===== src/rtl/fifo_word_reader_if.sv =====
// Handshake bundle between the byte FIFO read port, the word reader and the FP operand input.
// The master modport is the reader; the slave modport is the FIFO plus downstream consumer.
interface fifo_word_reader_if #(
  parameter int BYTES_PER_WORD = 4
) ();
  logic                          fifo_empty;
  logic [7:0]                    fifo_data;
  logic                          fifo_rd_en;
  logic [8*BYTES_PER_WORD-1:0]   word_out;
  logic                          word_valid;
  logic                          word_ready;

  modport master (
    input  fifo_empty,
    input  fifo_data,
    output fifo_rd_en,
    output word_out,
    output word_valid,
    input  word_ready
  );

  modport slave (
    output fifo_empty,
    output fifo_data,
    input  fifo_rd_en,
    input  word_out,
    input  word_valid,
    output word_ready
  );
endinterface


===== src/rtl/fifo_word_reader.sv =====
// Pops bytes from the byte FIFO, assembles BYTES_PER_WORD of them into one operand word
// and offers it downstream on a valid/ready handshake. One pop is outstanding at most.
module fifo_word_reader #(
  parameter int BYTES_PER_WORD = 4,
  parameter bit BIG_ENDIAN     = 1'b1,
  localparam int IDX_W  = (BYTES_PER_WORD > 1) ? $clog2(BYTES_PER_WORD) : 1,
  localparam int WORD_W = 8 * BYTES_PER_WORD
) (
  input  logic                  clk,
  input  logic                  reset,
  fifo_word_reader_if.master    bus,
  output logic [IDX_W-1:0]      byte_idx,
  output logic [7:0]            words_done
);

  typedef enum logic [1:0] {
    S_REQ     = 2'd0,
    S_CAPTURE = 2'd1,
    S_HOLD    = 2'd2
  } state_t;

  state_t              state_q, state_d;
  logic [WORD_W-1:0]   asm_q, asm_d;
  logic [WORD_W-1:0]   word_q, word_d;
  logic                valid_q, valid_d;
  logic [IDX_W-1:0]    idx_q, idx_d;
  logic [7:0]          done_q, done_d;
  logic                rd_en;

  function automatic logic [WORD_W-1:0] shift_in(input logic [WORD_W-1:0] acc,
                                                 input logic [7:0]        b);
    if (BIG_ENDIAN) return {acc[WORD_W-9:0], b};
    else            return {b, acc[WORD_W-1:8]};
  endfunction

  always_comb begin
    state_d = state_q;
    asm_d   = asm_q;
    word_d  = word_q;
    valid_d = valid_q;
    idx_d   = idx_q;
    done_d  = done_q;
    rd_en   = 1'b0;
    case (state_q)
      S_REQ: begin
        if (!bus.fifo_empty && !reset) begin
          rd_en   = 1'b1;
          state_d = S_CAPTURE;
        end
      end
      S_CAPTURE: begin
        // The FIFO's registered data is valid exactly one cycle after the pop.
        asm_d = shift_in(asm_q, bus.fifo_data);
        if (idx_q == IDX_W'(BYTES_PER_WORD - 1)) begin
          word_d  = asm_d;
          valid_d = 1'b1;
          idx_d   = '0;
          state_d = S_HOLD;
        end else begin
          idx_d   = idx_q + IDX_W'(1);
          state_d = S_REQ;
        end
      end
      S_HOLD: begin
        if (valid_q && bus.word_ready) begin
          valid_d = 1'b0;
          done_d  = done_q + 8'd1;
          state_d = S_REQ;
        end
      end
      default: state_d = S_REQ;
    endcase
  end

  always_ff @(posedge clk) begin
    if (reset) begin
      state_q <= S_REQ;
      asm_q   <= '0;
      word_q  <= '0;
      valid_q <= 1'b0;
      idx_q   <= '0;
      done_q  <= 8'd0;
    end else begin
      state_q <= state_d;
      asm_q   <= asm_d;
      word_q  <= word_d;
      valid_q <= valid_d;
      idx_q   <= idx_d;
      done_q  <= done_d;
    end
  end

  assign bus.fifo_rd_en = rd_en;
  assign bus.word_out   = word_q;
  assign bus.word_valid = valid_q;
  assign byte_idx       = idx_q;
  assign words_done     = done_q;

endmodule


===== src/flat_wrapper.sv =====
// flat-port wrapper written by rule: the top's interface ports become plain ports
module fifo_word_reader_flat 
#(
  parameter int BYTES_PER_WORD = 4,
  parameter bit BIG_ENDIAN     = 1'b1,
  localparam int IDX_W  = (BYTES_PER_WORD > 1) ? $clog2(BYTES_PER_WORD) : 1,
  localparam int WORD_W = 8 * BYTES_PER_WORD
)
  (clk, reset, byte_idx, words_done, bus_fifo_empty, bus_fifo_data, bus_fifo_rd_en, bus_word_out, bus_word_valid, bus_word_ready);
  fifo_word_reader_if #(.BYTES_PER_WORD(BYTES_PER_WORD)) bus_i ();
  input  logic clk;
  input  logic reset;
  output logic [IDX_W-1:0] byte_idx;
  output logic [7:0] words_done;
  input wire logic [$bits(bus_i.fifo_empty)-1:0] bus_fifo_empty;
  input wire logic [$bits(bus_i.fifo_data)-1:0] bus_fifo_data;
  output wire logic [$bits(bus_i.fifo_rd_en)-1:0] bus_fifo_rd_en;
  output wire logic [$bits(bus_i.word_out)-1:0] bus_word_out;
  output wire logic [$bits(bus_i.word_valid)-1:0] bus_word_valid;
  input wire logic [$bits(bus_i.word_ready)-1:0] bus_word_ready;
  assign bus_i.fifo_empty = bus_fifo_empty;
  assign bus_i.fifo_data = bus_fifo_data;
  assign bus_fifo_rd_en = bus_i.fifo_rd_en;
  assign bus_word_out = bus_i.word_out;
  assign bus_word_valid = bus_i.word_valid;
  assign bus_i.word_ready = bus_word_ready;
  fifo_word_reader #(.BYTES_PER_WORD(BYTES_PER_WORD), .BIG_ENDIAN(BIG_ENDIAN)) u_core (.clk(clk), .reset(reset), .bus(bus_i), .byte_idx(byte_idx), .words_done(words_done));
endmodule

===== config.mk =====
export PLATFORM = asap7
export DESIGN_NAME = fifo_word_reader_flat
export DESIGN_NICKNAME = d
export VERILOG_FILES = /design/src/rtl/fifo_word_reader_if.sv /design/src/rtl/fifo_word_reader.sv /design/src/flat_wrapper.sv
export SDC_FILE = /design/constraint.sdc
export NUM_CORES = 1
export LEC_CHECK = 0
export BUFFER_PORTS_ARGS = -buffer_cell BUFx2_ASAP7_75t_R
export CORE_UTILIZATION = 45
export CORNER = BC
export DETAILED_ROUTE_END_ITERATION = 8
export PLACE_DENSITY = 0.72
export SYNTH_ARGS = -nofsm -noshare
export SYNTH_HDL_FRONTEND = slang
export SYNTH_SLANG_ARGS = --single-unit

===== constraint.sdc =====
# times in ps, capacitances in fF
create_clock -name clk -period 170 [get_ports clk]
set_input_delay 25.5 -clock clk [delete_from_list [all_inputs] [get_ports clk]]
set_output_delay 25.5 -clock clk [all_outputs]
set_load 1 [all_outputs]

==> metrics.cfg, run 1 <==
[run_status]
violations = negative setup slack
status = complete, but fails checks

[setup_path]
slowest_stage = DFFHQNx1
regToRegSetupSlack_ps = -3
crit_fanout = 15
crit_path_end_kind = flip-flop
crit_arrival_ps = 210
worstSetupStartpointType = flip-flop
path_cells = BUFx3, INVx3, OR4x2, BUFx10, NAND2x1, OA211x2
path_buf_inv = 3
required_ps = 207
crit_type = flip-flop to flip-flop
max_stage_delay_ps = 42
cp_top_family = simple AND/OR/NAND/NOR gates

[power]
power.density_nw_per_um2 = 21760
switching_share_pct = 23.56
p_clk_share_pct = 32.5
p_int_mw = 0.8123
p_comb_share_pct = 7.9
vdd_ir_drop_max_uv = 5726
pwr-share-seq_pct = 59.6
switchingPower_mw = 0.2504
leakagePower_nw = 33.55

[sta]
finalClockSkew_ps = 3.245
setup_violations = 14
hold_viol_final = 0
period_needed_ps = 173.4
holdWs_ps = 6.889
worstMarginPinSlew_ps = 53.40
finalMaxSlewViolations = 0
period_share_pct = 102.0
setup_slack_ps = -3.362
fmax_mhz = 5768
rsz0062_at_grt = yes
relSlewSlack_pct = 83.31

[floorplanning]
core-area_sq_um = 86.75
dieArea_sq_um = 132.6
die_height_microns = 11.52
ioPinCount = 56
placementRows = 34
die-width_microns = 11.52
start_util_pct = 46.99

[synthesis]
synth_top_area_share_pct = 49.36
synth_nets = 327
ys.warnings.count = 1
synth_area_leaders = DFFHQNx1 (49%), OA211x2 (17%), INVx1 (7.6%)
synth_top_area_cell = DFFHQNx1
syn_area_sq_um = 40.77
ys_ff_latch = 69
yosysSeqAreaShare_pct = 49.36
syn-instance-count = 315
synth.avg_cell_area_sq_um = 0.1294
synthDistinctLibCells = 23

[detailed_routing]
drt_iter0_markers = 126
postRouteAntennaNets = 0
vias = 2883
finalWirelength_microns = 722
viasPerCell = 6.336
drc_errors = 0
firstDrtPassIters = 4
wl_per_cell_microns = 1.587

[final_layout]
fin_util_pct = 56.30
drive_above_1_share_pct = 44.70
antenna_cells = 0
area_delta_synth_final_pct = 19.81
final_area_sq_um = 48.84
num-fill-cells = 479
num-nets-final = 396

[clock_tree]
clk_latency_ps = 45
clockRootBuffer = BUFx2
cts_tree = done
cts_max_level = 3
numCtsBuffers = 9
clockBufferDepth = 2
clk_pin_slew_ps = 22
clock_sinks = 69

[grt]
grt-ovfl-total = 0
grt_pass1_vias = 2566
track_usage_pct = 6.631
grt_pass1_wl_microns = 1165
grt_max_degree = 36

[placed_design]
buffer_ports.inserted = 55
dp_hpwl_microns = 489.2
placed_cell_area_sq_um = 46.57
gp_congestion = 0.5098

[job]
maxCapViolCount = 0

[worst_hold_path]
hp-class = input pin to flip-flop

==> sequential cells by signal (all words and copies together), names as in the netlist <==
register,flops
u_core.byte_idx,2
u_core.bus.word_out,32
u_core.words_done,8
u_core.state_q,2
u_core.bus.word_valid,1
u_core.asm_q,24
==> worst min-delay path, delay by kind of cell <==
kind,cells,cell delay [ps]
buffers and inverters,3,27
and+or+nand+nor,1,12
==> repair_timing <==
| item | CTS | global route |
|---|---|---|
| cloned | 0 | 2 |
| pin swaps | 0 | 4 |
| setup endpoints to repair | 1 | 17 |
| hold buffers | 3 | 0 |
| setup buffers | 2 | 2 |
| resized for setup | 0 | 7 |
| endpoints found under the hold margin | 2 | 0 |
==> metrics by stage <==
stage	cells	setup WS (ps)	total power, mW	setup TNS [ps]
detailed placement	432	4.682	0.7373	0
global route	455	-7.343	1.085	-89.92
global placement	432	7.934	0.7367	0
finish	455	-3.362	1.063	-29.03
CTS	451	0.02756	1.060	0
floorplan	315	4.849	0.7209	0
==> worst paths after layout <==
| check | cells after the start | endpoint | startpoint |
|---|---|---|---|
| setup / recovery | 6 | u_core.bus.word_out[18]$_SDFFE_PP0P_ | u_core.state_q[1]$_SDFFE_PP0P_ |
| hold / removal | 4 | u_core.state_q[0]$_SDFFE_PP0P_ | bus_fifo_empty |
| setup reg to reg | 6 | u_core.bus.word_out[18]$_SDFFE_PP0P_ | u_core.state_q[1]$_SDFFE_PP0P_ |
| hold reg to reg | 2 | u_core.words_done[2]$_SDFFE_PP0P_ | u_core.words_done[2]$_SDFFE_PP0P_ |
==> final cells by class <==
cell class	instances	area, sq um	share of cell area, %
Clock buffer	13	1.152	2.358
Clock inverter	1	0.07290	0.1493
Inverter	72	3.178	6.507
Multi-Input combinational cell	153	15.80	32.36
Sequential cell	69	20.12	41.19
Tap cell	68	1.983	4.060
Timing Repair Buffer	79	6.532	13.37
==> power by group through the flow <==
stage | clock network, mW | logic [mW] | registers [mW]
floorplan | 0 | 0.0628 | 0.658
global placement | 0 | 0.0782 | 0.659
detailed placement | 0 | 0.0787 | 0.659
CTS | 0.345 | 0.0817 | 0.633
global route | 0.362 | 0.0885 | 0.634
finish | 0.345 | 0.0839 | 0.634
==> per-layer routing <==
layer,wire [microns],track usage [%],part of all wire [%]
M7,0,0,0
M3,317,11.79,44
M6,0,0,0
M5,32,2.751,4.4
M4,74,2.809,10
M2,298,15.41,41
==> placed cells by master, fill, tap and decap left out, types with 4 or more instances in the layout <==
cell      synthesis  final
INVx1            71     71
DFFHQNx1         69     69
BUFx2            15     68
OA211x2          59     59
OR3x1            27     27
NAND2x1          25     25
BUFx3             5     16
OR2x2             9      9
AND3x1            7      7
AND2x2            4      4
==> synth_stat cells <==
master and instances:
INVx1 71, DFFHQNx1 69, OA211x2 59, OR3x1 27, NAND2x1 25, BUFx2 15, OR2x2 9, AND3x1 7
BUFx3 5, AND2x2 4, AO21x1 3, OR4x1 3, XNOR2x2 3, AND4x1 2, NOR2x1 2, OA21x2 2
OAI21x1 2, OR5x1 2, AND5x1 1, AO31x2 1, BUFx6f 1, INVx3 1, NOR3x1 1
==> kinds of logic after synthesis <==
group | count (synthesis) | share of synthesized area [%]
buffers and inverters | 93 | 11.91
DFF | 69 | 49.36
and+or+nand+nor | 83 | 18.38
xor gates and xnor gates | 3 | 1.180
AOI/OAI and AO/OA | 67 | 19.17
Power figures use the tool's default switching activity.
==> inputs of run 2 (changes only) <==
- CTS_BUF_LIST: default -> BUFx4_ASAP7_75t_R BUFx8_ASAP7_75t_R BUFx16f_ASAP7_75t_R
- PLACE_DENSITY: 0.72 -> 0.7
==> run 2 against run 1 <==
Net effect:
- the flow now finishes without violations
- highest routed layer unchanged
- die area is the same
- via count down 2.0%
- largest power group unchanged
- global-route usage is essentially flat
- final cell count fell by 0.22%
- maximum frequency up 3.3%
- first-iteration DRC count decreased by 21%
- core utilization is 0.067 points higher
- worst hold slack better by 1.1 ps
- non-clock buffer count shrank 3
- wire length decreased by 2.6%
- register-to-register slack better by 5 ps
==> metrics.cfg, run 2 (synthesis results as in run 1) <==
[floorplanning]
core-area_sq_um = 86.75  ; unchanged
die-width_microns = 11.52  ; unchanged
placementRows = 34  ; unchanged
dieArea_sq_um = 132.6  ; unchanged
die_height_microns = 11.52  ; unchanged
start_util_pct = 46.99  ; unchanged
ioPinCount = 56  ; unchanged

[clock_tree]
clk_pin_slew_ps = 18  ; was 22 ps
numCtsBuffers = 9  ; unchanged
clk_latency_ps = 46  ; was 45 ps
cts_tree = done  ; unchanged
clockRootBuffer = BUFx4  ; was BUFx2
cts_max_level = 3  ; unchanged
clock_sinks = 69  ; unchanged
clockBufferDepth = 2  ; unchanged

[sta]
rsz0062_at_grt = no  ; was yes
setup_violations = 0  ; was 14
fmax_mhz = 5957  ; was 5768 MHz
relSlewSlack_pct = 81.29  ; was 83.31%
period_needed_ps = 167.9  ; was 173.4 ps
hold_viol_final = 0  ; unchanged
setup_tns_ps = 0  ; was -29.03 ps
worstMarginPinSlew_ps = 59.87  ; was 53.40 ps
finalClockSkew_ps = 2.768  ; was 3.245 ps
period_share_pct = 98.75  ; was 102.0%
setup_slack_ps = 2.120  ; was -3.362 ps
finalMaxSlewViolations = 0  ; unchanged

[power]
vdd_ir_drop_max_uv = 6339  ; was 5726 uV
power.density_nw_per_um2 = 23650  ; was 21760 nW/um^2
leakagePower_nw = 33.22  ; was 33.55 nW

[placed_design]
buffer_ports.inserted = 55  ; unchanged
dp_slack_ps = 7.082  ; was 4.682 ps
gp_congestion = 0.5198  ; was 0.5098
dp_hpwl_microns = 491.6  ; was 489.2 microns

[setup_path]
rr_worst_depth = 6  ; unchanged
crit_type = flip-flop to flip-flop  ; unchanged
required_ps = 209  ; was 207 ps
crit_arrival_ps = 206  ; was 210 ps
worstSetupStartpointType = flip-flop  ; unchanged
crit_fanout = 33  ; was 15
regToRegSetupSlack_ps = 2  ; was -3 ps
crit_path_end_kind = flip-flop  ; unchanged

[worst_hold_path]
hp-class = input pin to flip-flop  ; unchanged
holdPathStages = 4  ; unchanged

[final_layout]
largest_reg_flops = 32  ; unchanged
num-nets-final = 393  ; was 396
final_common_cell = INVx1  ; unchanged
area_delta_synth_final_pct = 19.96  ; was 19.81%
antenna_cells = 0  ; unchanged
drive_above_1_share_pct = 44.56  ; was 44.70%
final_cell_mix = INVx1 (71), DFFHQNx1 (69), OA211x2 (59)  ; was INVx1 (71), DFFHQNx1 (69), BUFx2 (68)

[detailed_routing]
viasPerCell = 6.225  ; was 6.336
wl_per_cell_microns = 1.548  ; was 1.587 microns
firstDrtPassIters = 4  ; unchanged
dr_wl_m3_microns = 325  ; was 317 microns
postRouteAntennaNets = 0  ; unchanged
drc_errors = 0  ; unchanged
finalWirelength_microns = 703  ; was 722 microns
drt_iter0_markers = 99  ; was 126
vias = 2826  ; was 2883
wl_m2_microns = 300  ; was 298 microns
wl_m4_microns = 51  ; was 74 microns
topRoutingLayerUsed = M5  ; unchanged

[job]
maxCapViolCount = 0  ; unchanged

[run_status]
status = completed  ; was complete, but fails checks

[grt]
grt-ovfl-total = 0  ; unchanged
grt_pass1_vias = 2623  ; was 2566
grt_pass1_wl_microns = 1173  ; was 1165 microns
grt_max_degree = 44  ; was 36
track_usage_pct = 6.612  ; was 6.631%

[run 2: cell types whose count changed in the layout (fill, tap and decap cells not counted), sizes merged]
cell / previous run / this run
BUF: 92 / 87
INV: 73 / 77
[run 2: power breakdown]
part | total (mW) | internal [mW] | switching (mW)
clock | 0.439 | 0.208 | 0.231
combinational | 0.0819 | 0.0409 | 0.0410
sequential | 0.636 | 0.631 | 0.00538
[run 2: final timing paths]
path	startpoint	endpoint
hold / removal	bus_fifo_empty	u_core.state_q[0]$_SDFFE_PP0P_
setup / recovery	u_core.state_q[1]$_SDFFE_PP0P_	u_core.bus.word_out[16]$_SDFFE_PP0P_
setup reg to reg	u_core.state_q[1]$_SDFFE_PP0P_	u_core.bus.word_out[16]$_SDFFE_PP0P_
hold reg to reg	u_core.asm_q[21]$_SDFFE_PP0P_	u_core.bus.word_out[29]$_SDFFE_PP0P_
[run 2: per-stage QoR]
stage | area (sq um) | std cells | power (mW) | hold WS, ps | util (%)
2_1_floorplan | 40.77 | 315 | 0.7209 | 21.83 | -
3_3_place_gp | 46.39 | 430 | 0.7363 | 35.88 | 53.48
3_5_place_dp | 46.39 | 430 | 0.7369 | 36.21 | 53.48
4_1_cts | 48.51 | 451 | 1.158 | 7.145 | 55.92
5_1_grt | 48.90 | 454 | 1.181 | 6.581 | 56.37
6_report | 48.90 | 454 | 1.156 | 8.029 | 56.37
[run 2: worst max-delay path, cell delays in order (launching register included)]
cell and delay, ps:
DFFHQNx1 41, BUFx3 16, INVx3 6, OR4x1 32, BUFx10 26, NAND2x1 12
OA211x2 20
[run 2: what timing repair did]
item	in CTS	in global routing
setup buffers	2	3
hold buffers	3	0
gates resized for setup	0	3
setup endpoints to repair	1	19
pin swaps	0	3
hold endpoints to repair	2	0
[run 2: final cells by class]
type	count	area, sq um
clock inverters	5	0.3791
clock buffers	11	1.341
flip-flops and latches	69	20.12
well taps	68	1.983
repair buffers	76	6.051
fillers	487	37.85
inverters	72	3.178
multi-input cells	153	15.85
[run 2: per-layer routing]
layer | vias to the layer above | global-route usage [%]
M5 | 0 | 2.411
M4 | 36 | 2.959
M3 | 130 | 12.00
M7 | - | 0
M6 | 0 | 0
M1 | 1168 | -
M2 | 1492 | 15.24
==> inputs of run 3 (changes only) <==
- BUFFER_PORTS_ARGS: -buffer_cell BUFx2_ASAP7_75t_R -> -buffer_cell BUFx4_ASAP7_75t_R
==> run 3 against run 2 <==
Net effect:
- the flow now finishes with violations (negative setup slack)
- maximum frequency shrank 1.7%
- clock skew shrank 0.31 ps
- die area is the same
- sequential share of layout area shrank 1.0 points
- design area grew 2.6%
- count of clock-buffer cells in the layout grew 1
- sequential cell count is the same
- power shrank 1.3%
- worst hold slack lost 6.1 ps
- clock power shrank 4.8%
- sequential power is essentially flat
- critical endpoint is now u_core.bus.word_out[19]$_SDFFE_PP0P_
- largest cell class unchanged
==> metrics.cfg, run 3 (synthesis results as in run 1) <==
[setup_path]
crit_path_end_kind = flip-flop  ; unchanged
crit_type = flip-flop to flip-flop  ; unchanged
worstSetupStartpointType = flip-flop  ; unchanged
crit_fanout = 28  ; was 33
required_ps = 208  ; was 209 ps
crit_arrival_ps = 209  ; was 206 ps
regToRegSetupSlack_ps = -0.8  ; was 2 ps

[sta]
setup_slack_ps = -0.7872  ; was 2.120 ps
relSlewSlack_pct = 83.73  ; was 81.29%
rsz0062_at_grt = yes  ; was no
fmax_mhz = 5855  ; was 5957 MHz
setup_tns_ps = -2.727  ; was 0 ps
worstMarginPinSlew_ps = 52.07  ; was 59.87 ps
finalMaxSlewViolations = 0  ; unchanged
period_needed_ps = 170.8  ; was 167.9 ps
hold_viol_final = 0  ; unchanged
finalClockSkew_ps = 2.456  ; was 2.768 ps
setup_violations = 5  ; was 0
holdWs_ps = 1.968  ; was 8.029 ps
period_share_pct = 100.5  ; was 98.75%

[clock_tree]
clockBufferDepth = 2  ; unchanged
clk_latency_ps = 45  ; was 46 ps
cts_max_level = 3  ; unchanged
clockRootBuffer = BUFx4  ; unchanged
cts_tree = done  ; unchanged
numCtsBuffers = 9  ; unchanged
clk_pin_slew_ps = 16  ; was 18 ps
clock_sinks = 69  ; unchanged

[final_layout]
num-fill-cells = 456  ; was 487
drive_above_1_share_pct = 43.86  ; was 44.56%
final_common_cell = INVx1  ; unchanged
antenna_cells = 0  ; unchanged
largest_reg_flops = 32  ; unchanged
num-nets-final = 390  ; was 393
final_cell_mix = INVx1 (71), DFFHQNx1 (69), BUFx4 (64)  ; was INVx1 (71), DFFHQNx1 (69), OA211x2 (59)
fin_util_pct = 57.83  ; was 56.37%
final_area_sq_um = 50.17  ; was 48.90 sq um
area_delta_synth_final_pct = 23.07  ; was 19.96%

[grt]
track_usage_pct = 6.590  ; was 6.612%
grt_pass1_vias = 2619  ; was 2623
grt-ovfl-total = 0  ; unchanged
grt_pass1_wl_microns = 1157  ; was 1173 microns
grt_max_degree = 51  ; was 44

[detailed_routing]
wl_per_cell_microns = 1.545  ; was 1.548 microns
firstDrtPassIters = 4  ; unchanged
drt_iter0_markers = 137  ; was 99
vias = 2784  ; was 2826
postRouteAntennaNets = 0  ; unchanged
finalWirelength_microns = 697  ; was 703 microns
drc_errors = 0  ; unchanged
viasPerCell = 6.173  ; was 6.225

[floorplanning]
core-area_sq_um = 86.75  ; unchanged
die-width_microns = 11.52  ; unchanged
dieArea_sq_um = 132.6  ; unchanged
die_height_microns = 11.52  ; unchanged
ioPinCount = 56  ; unchanged
placementRows = 34  ; unchanged
start_util_pct = 46.99  ; unchanged

[placed_design]
placed_cell_area_sq_um = 47.97  ; was 46.39 sq um
dp_slack_ps = 2.450  ; was 7.082 ps
dp_hpwl_microns = 480.1  ; was 491.6 microns
buffer_ports.inserted = 55  ; unchanged
gp_congestion = 0.5190  ; was 0.5198

[power]
leakagePower_nw = 34.86  ; was 33.22 nW
vdd_ir_drop_max_uv = 5208  ; was 6339 uV
power.density_nw_per_um2 = 22750  ; was 23650 nW/um^2

[run_status]
violations = negative setup slack
status = complete, but fails checks  ; was completed

[job]
maxCapViolCount = 0  ; unchanged

[worst_hold_path]
hp-class = input pin to flip-flop  ; unchanged

## run 3: what timing repair did
| action | 4_1_cts | 5_1_grt |
|---|---|---|
| pin swaps | 0 | 4 |
| gates resized for setup | 0 | 2 |
| hold buffers | 2 | 0 |
| endpoints found under the setup margin | 1 | 10 |
| cloned | 0 | 0 |
| setup buffers | 3 | 1 |
| hold endpoints to repair | 2 | 0 |
## run 3: per-stage QoR
step / instances / power (mW)
after global placement: 429 / 0.7415
final: 451 / 1.141
after detailed placement: 429 / 0.7421
after global routing: 451 / 1.165
after floorplan: 315 / 0.7209
after CTS: 450 / 1.145
## run 3: routing by layer
metal	global-route usage, %	routed length [microns]	part of all wire, %
M6	0	0	0
M2	15.24	299	43
M3	12.02	323	46
M4	2.451	47	6.7
M7	0	0	0
M5	2.782	26	3.7
## run 3: critical path, cell delays in order, from the launching register on
cell and delay (ps):
DFFHQNx1 40, BUFx3 16, INVx3 6, OR4x1 32
BUFx6f 21, NAND2x1 14, OA211x2 21
## run 3: area by class of cell
| cell class | instances | area, sq um | share of cell area [%] |
|---|---|---|---|
| clock buffers | 12 | 1.371 | 2.732 |
| clock inverters | 4 | 0.2624 | 0.5231 |
| inverters | 72 | 3.178 | 6.335 |
| multi-input cells | 153 | 15.79 | 31.47 |
| flip-flops and latches | 69 | 20.12 | 40.10 |
| well taps | 68 | 1.983 | 3.952 |
| repair buffers | 73 | 7.465 | 14.88 |
## run 3: report_power, final
group / switching [mW] / internal [mW] / total, mW
sequential: 0.00539 / 0.631 / 0.636
clock: 0.216 / 0.202 / 0.418
combinational: 0.0411 / 0.0454 / 0.0865
## run 3: path summary, 6_finish.rpt
kind,start,to,depth (start not counted)
worst min register to register,u_core.asm_q[18]$_SDFFE_PP0P_,u_core.bus.word_out[26]$_SDFFE_PP0P_,2
worst max register to register,u_core.state_q[1]$_SDFFE_PP0P_,u_core.bus.word_out[19]$_SDFFE_PP0P_,6
worst min-delay path,reset,u_core.bus.word_valid$_SDFFE_PP0P_,3
worst max-delay path,u_core.state_q[1]$_SDFFE_PP0P_,u_core.bus.word_out[19]$_SDFFE_PP0P_,6
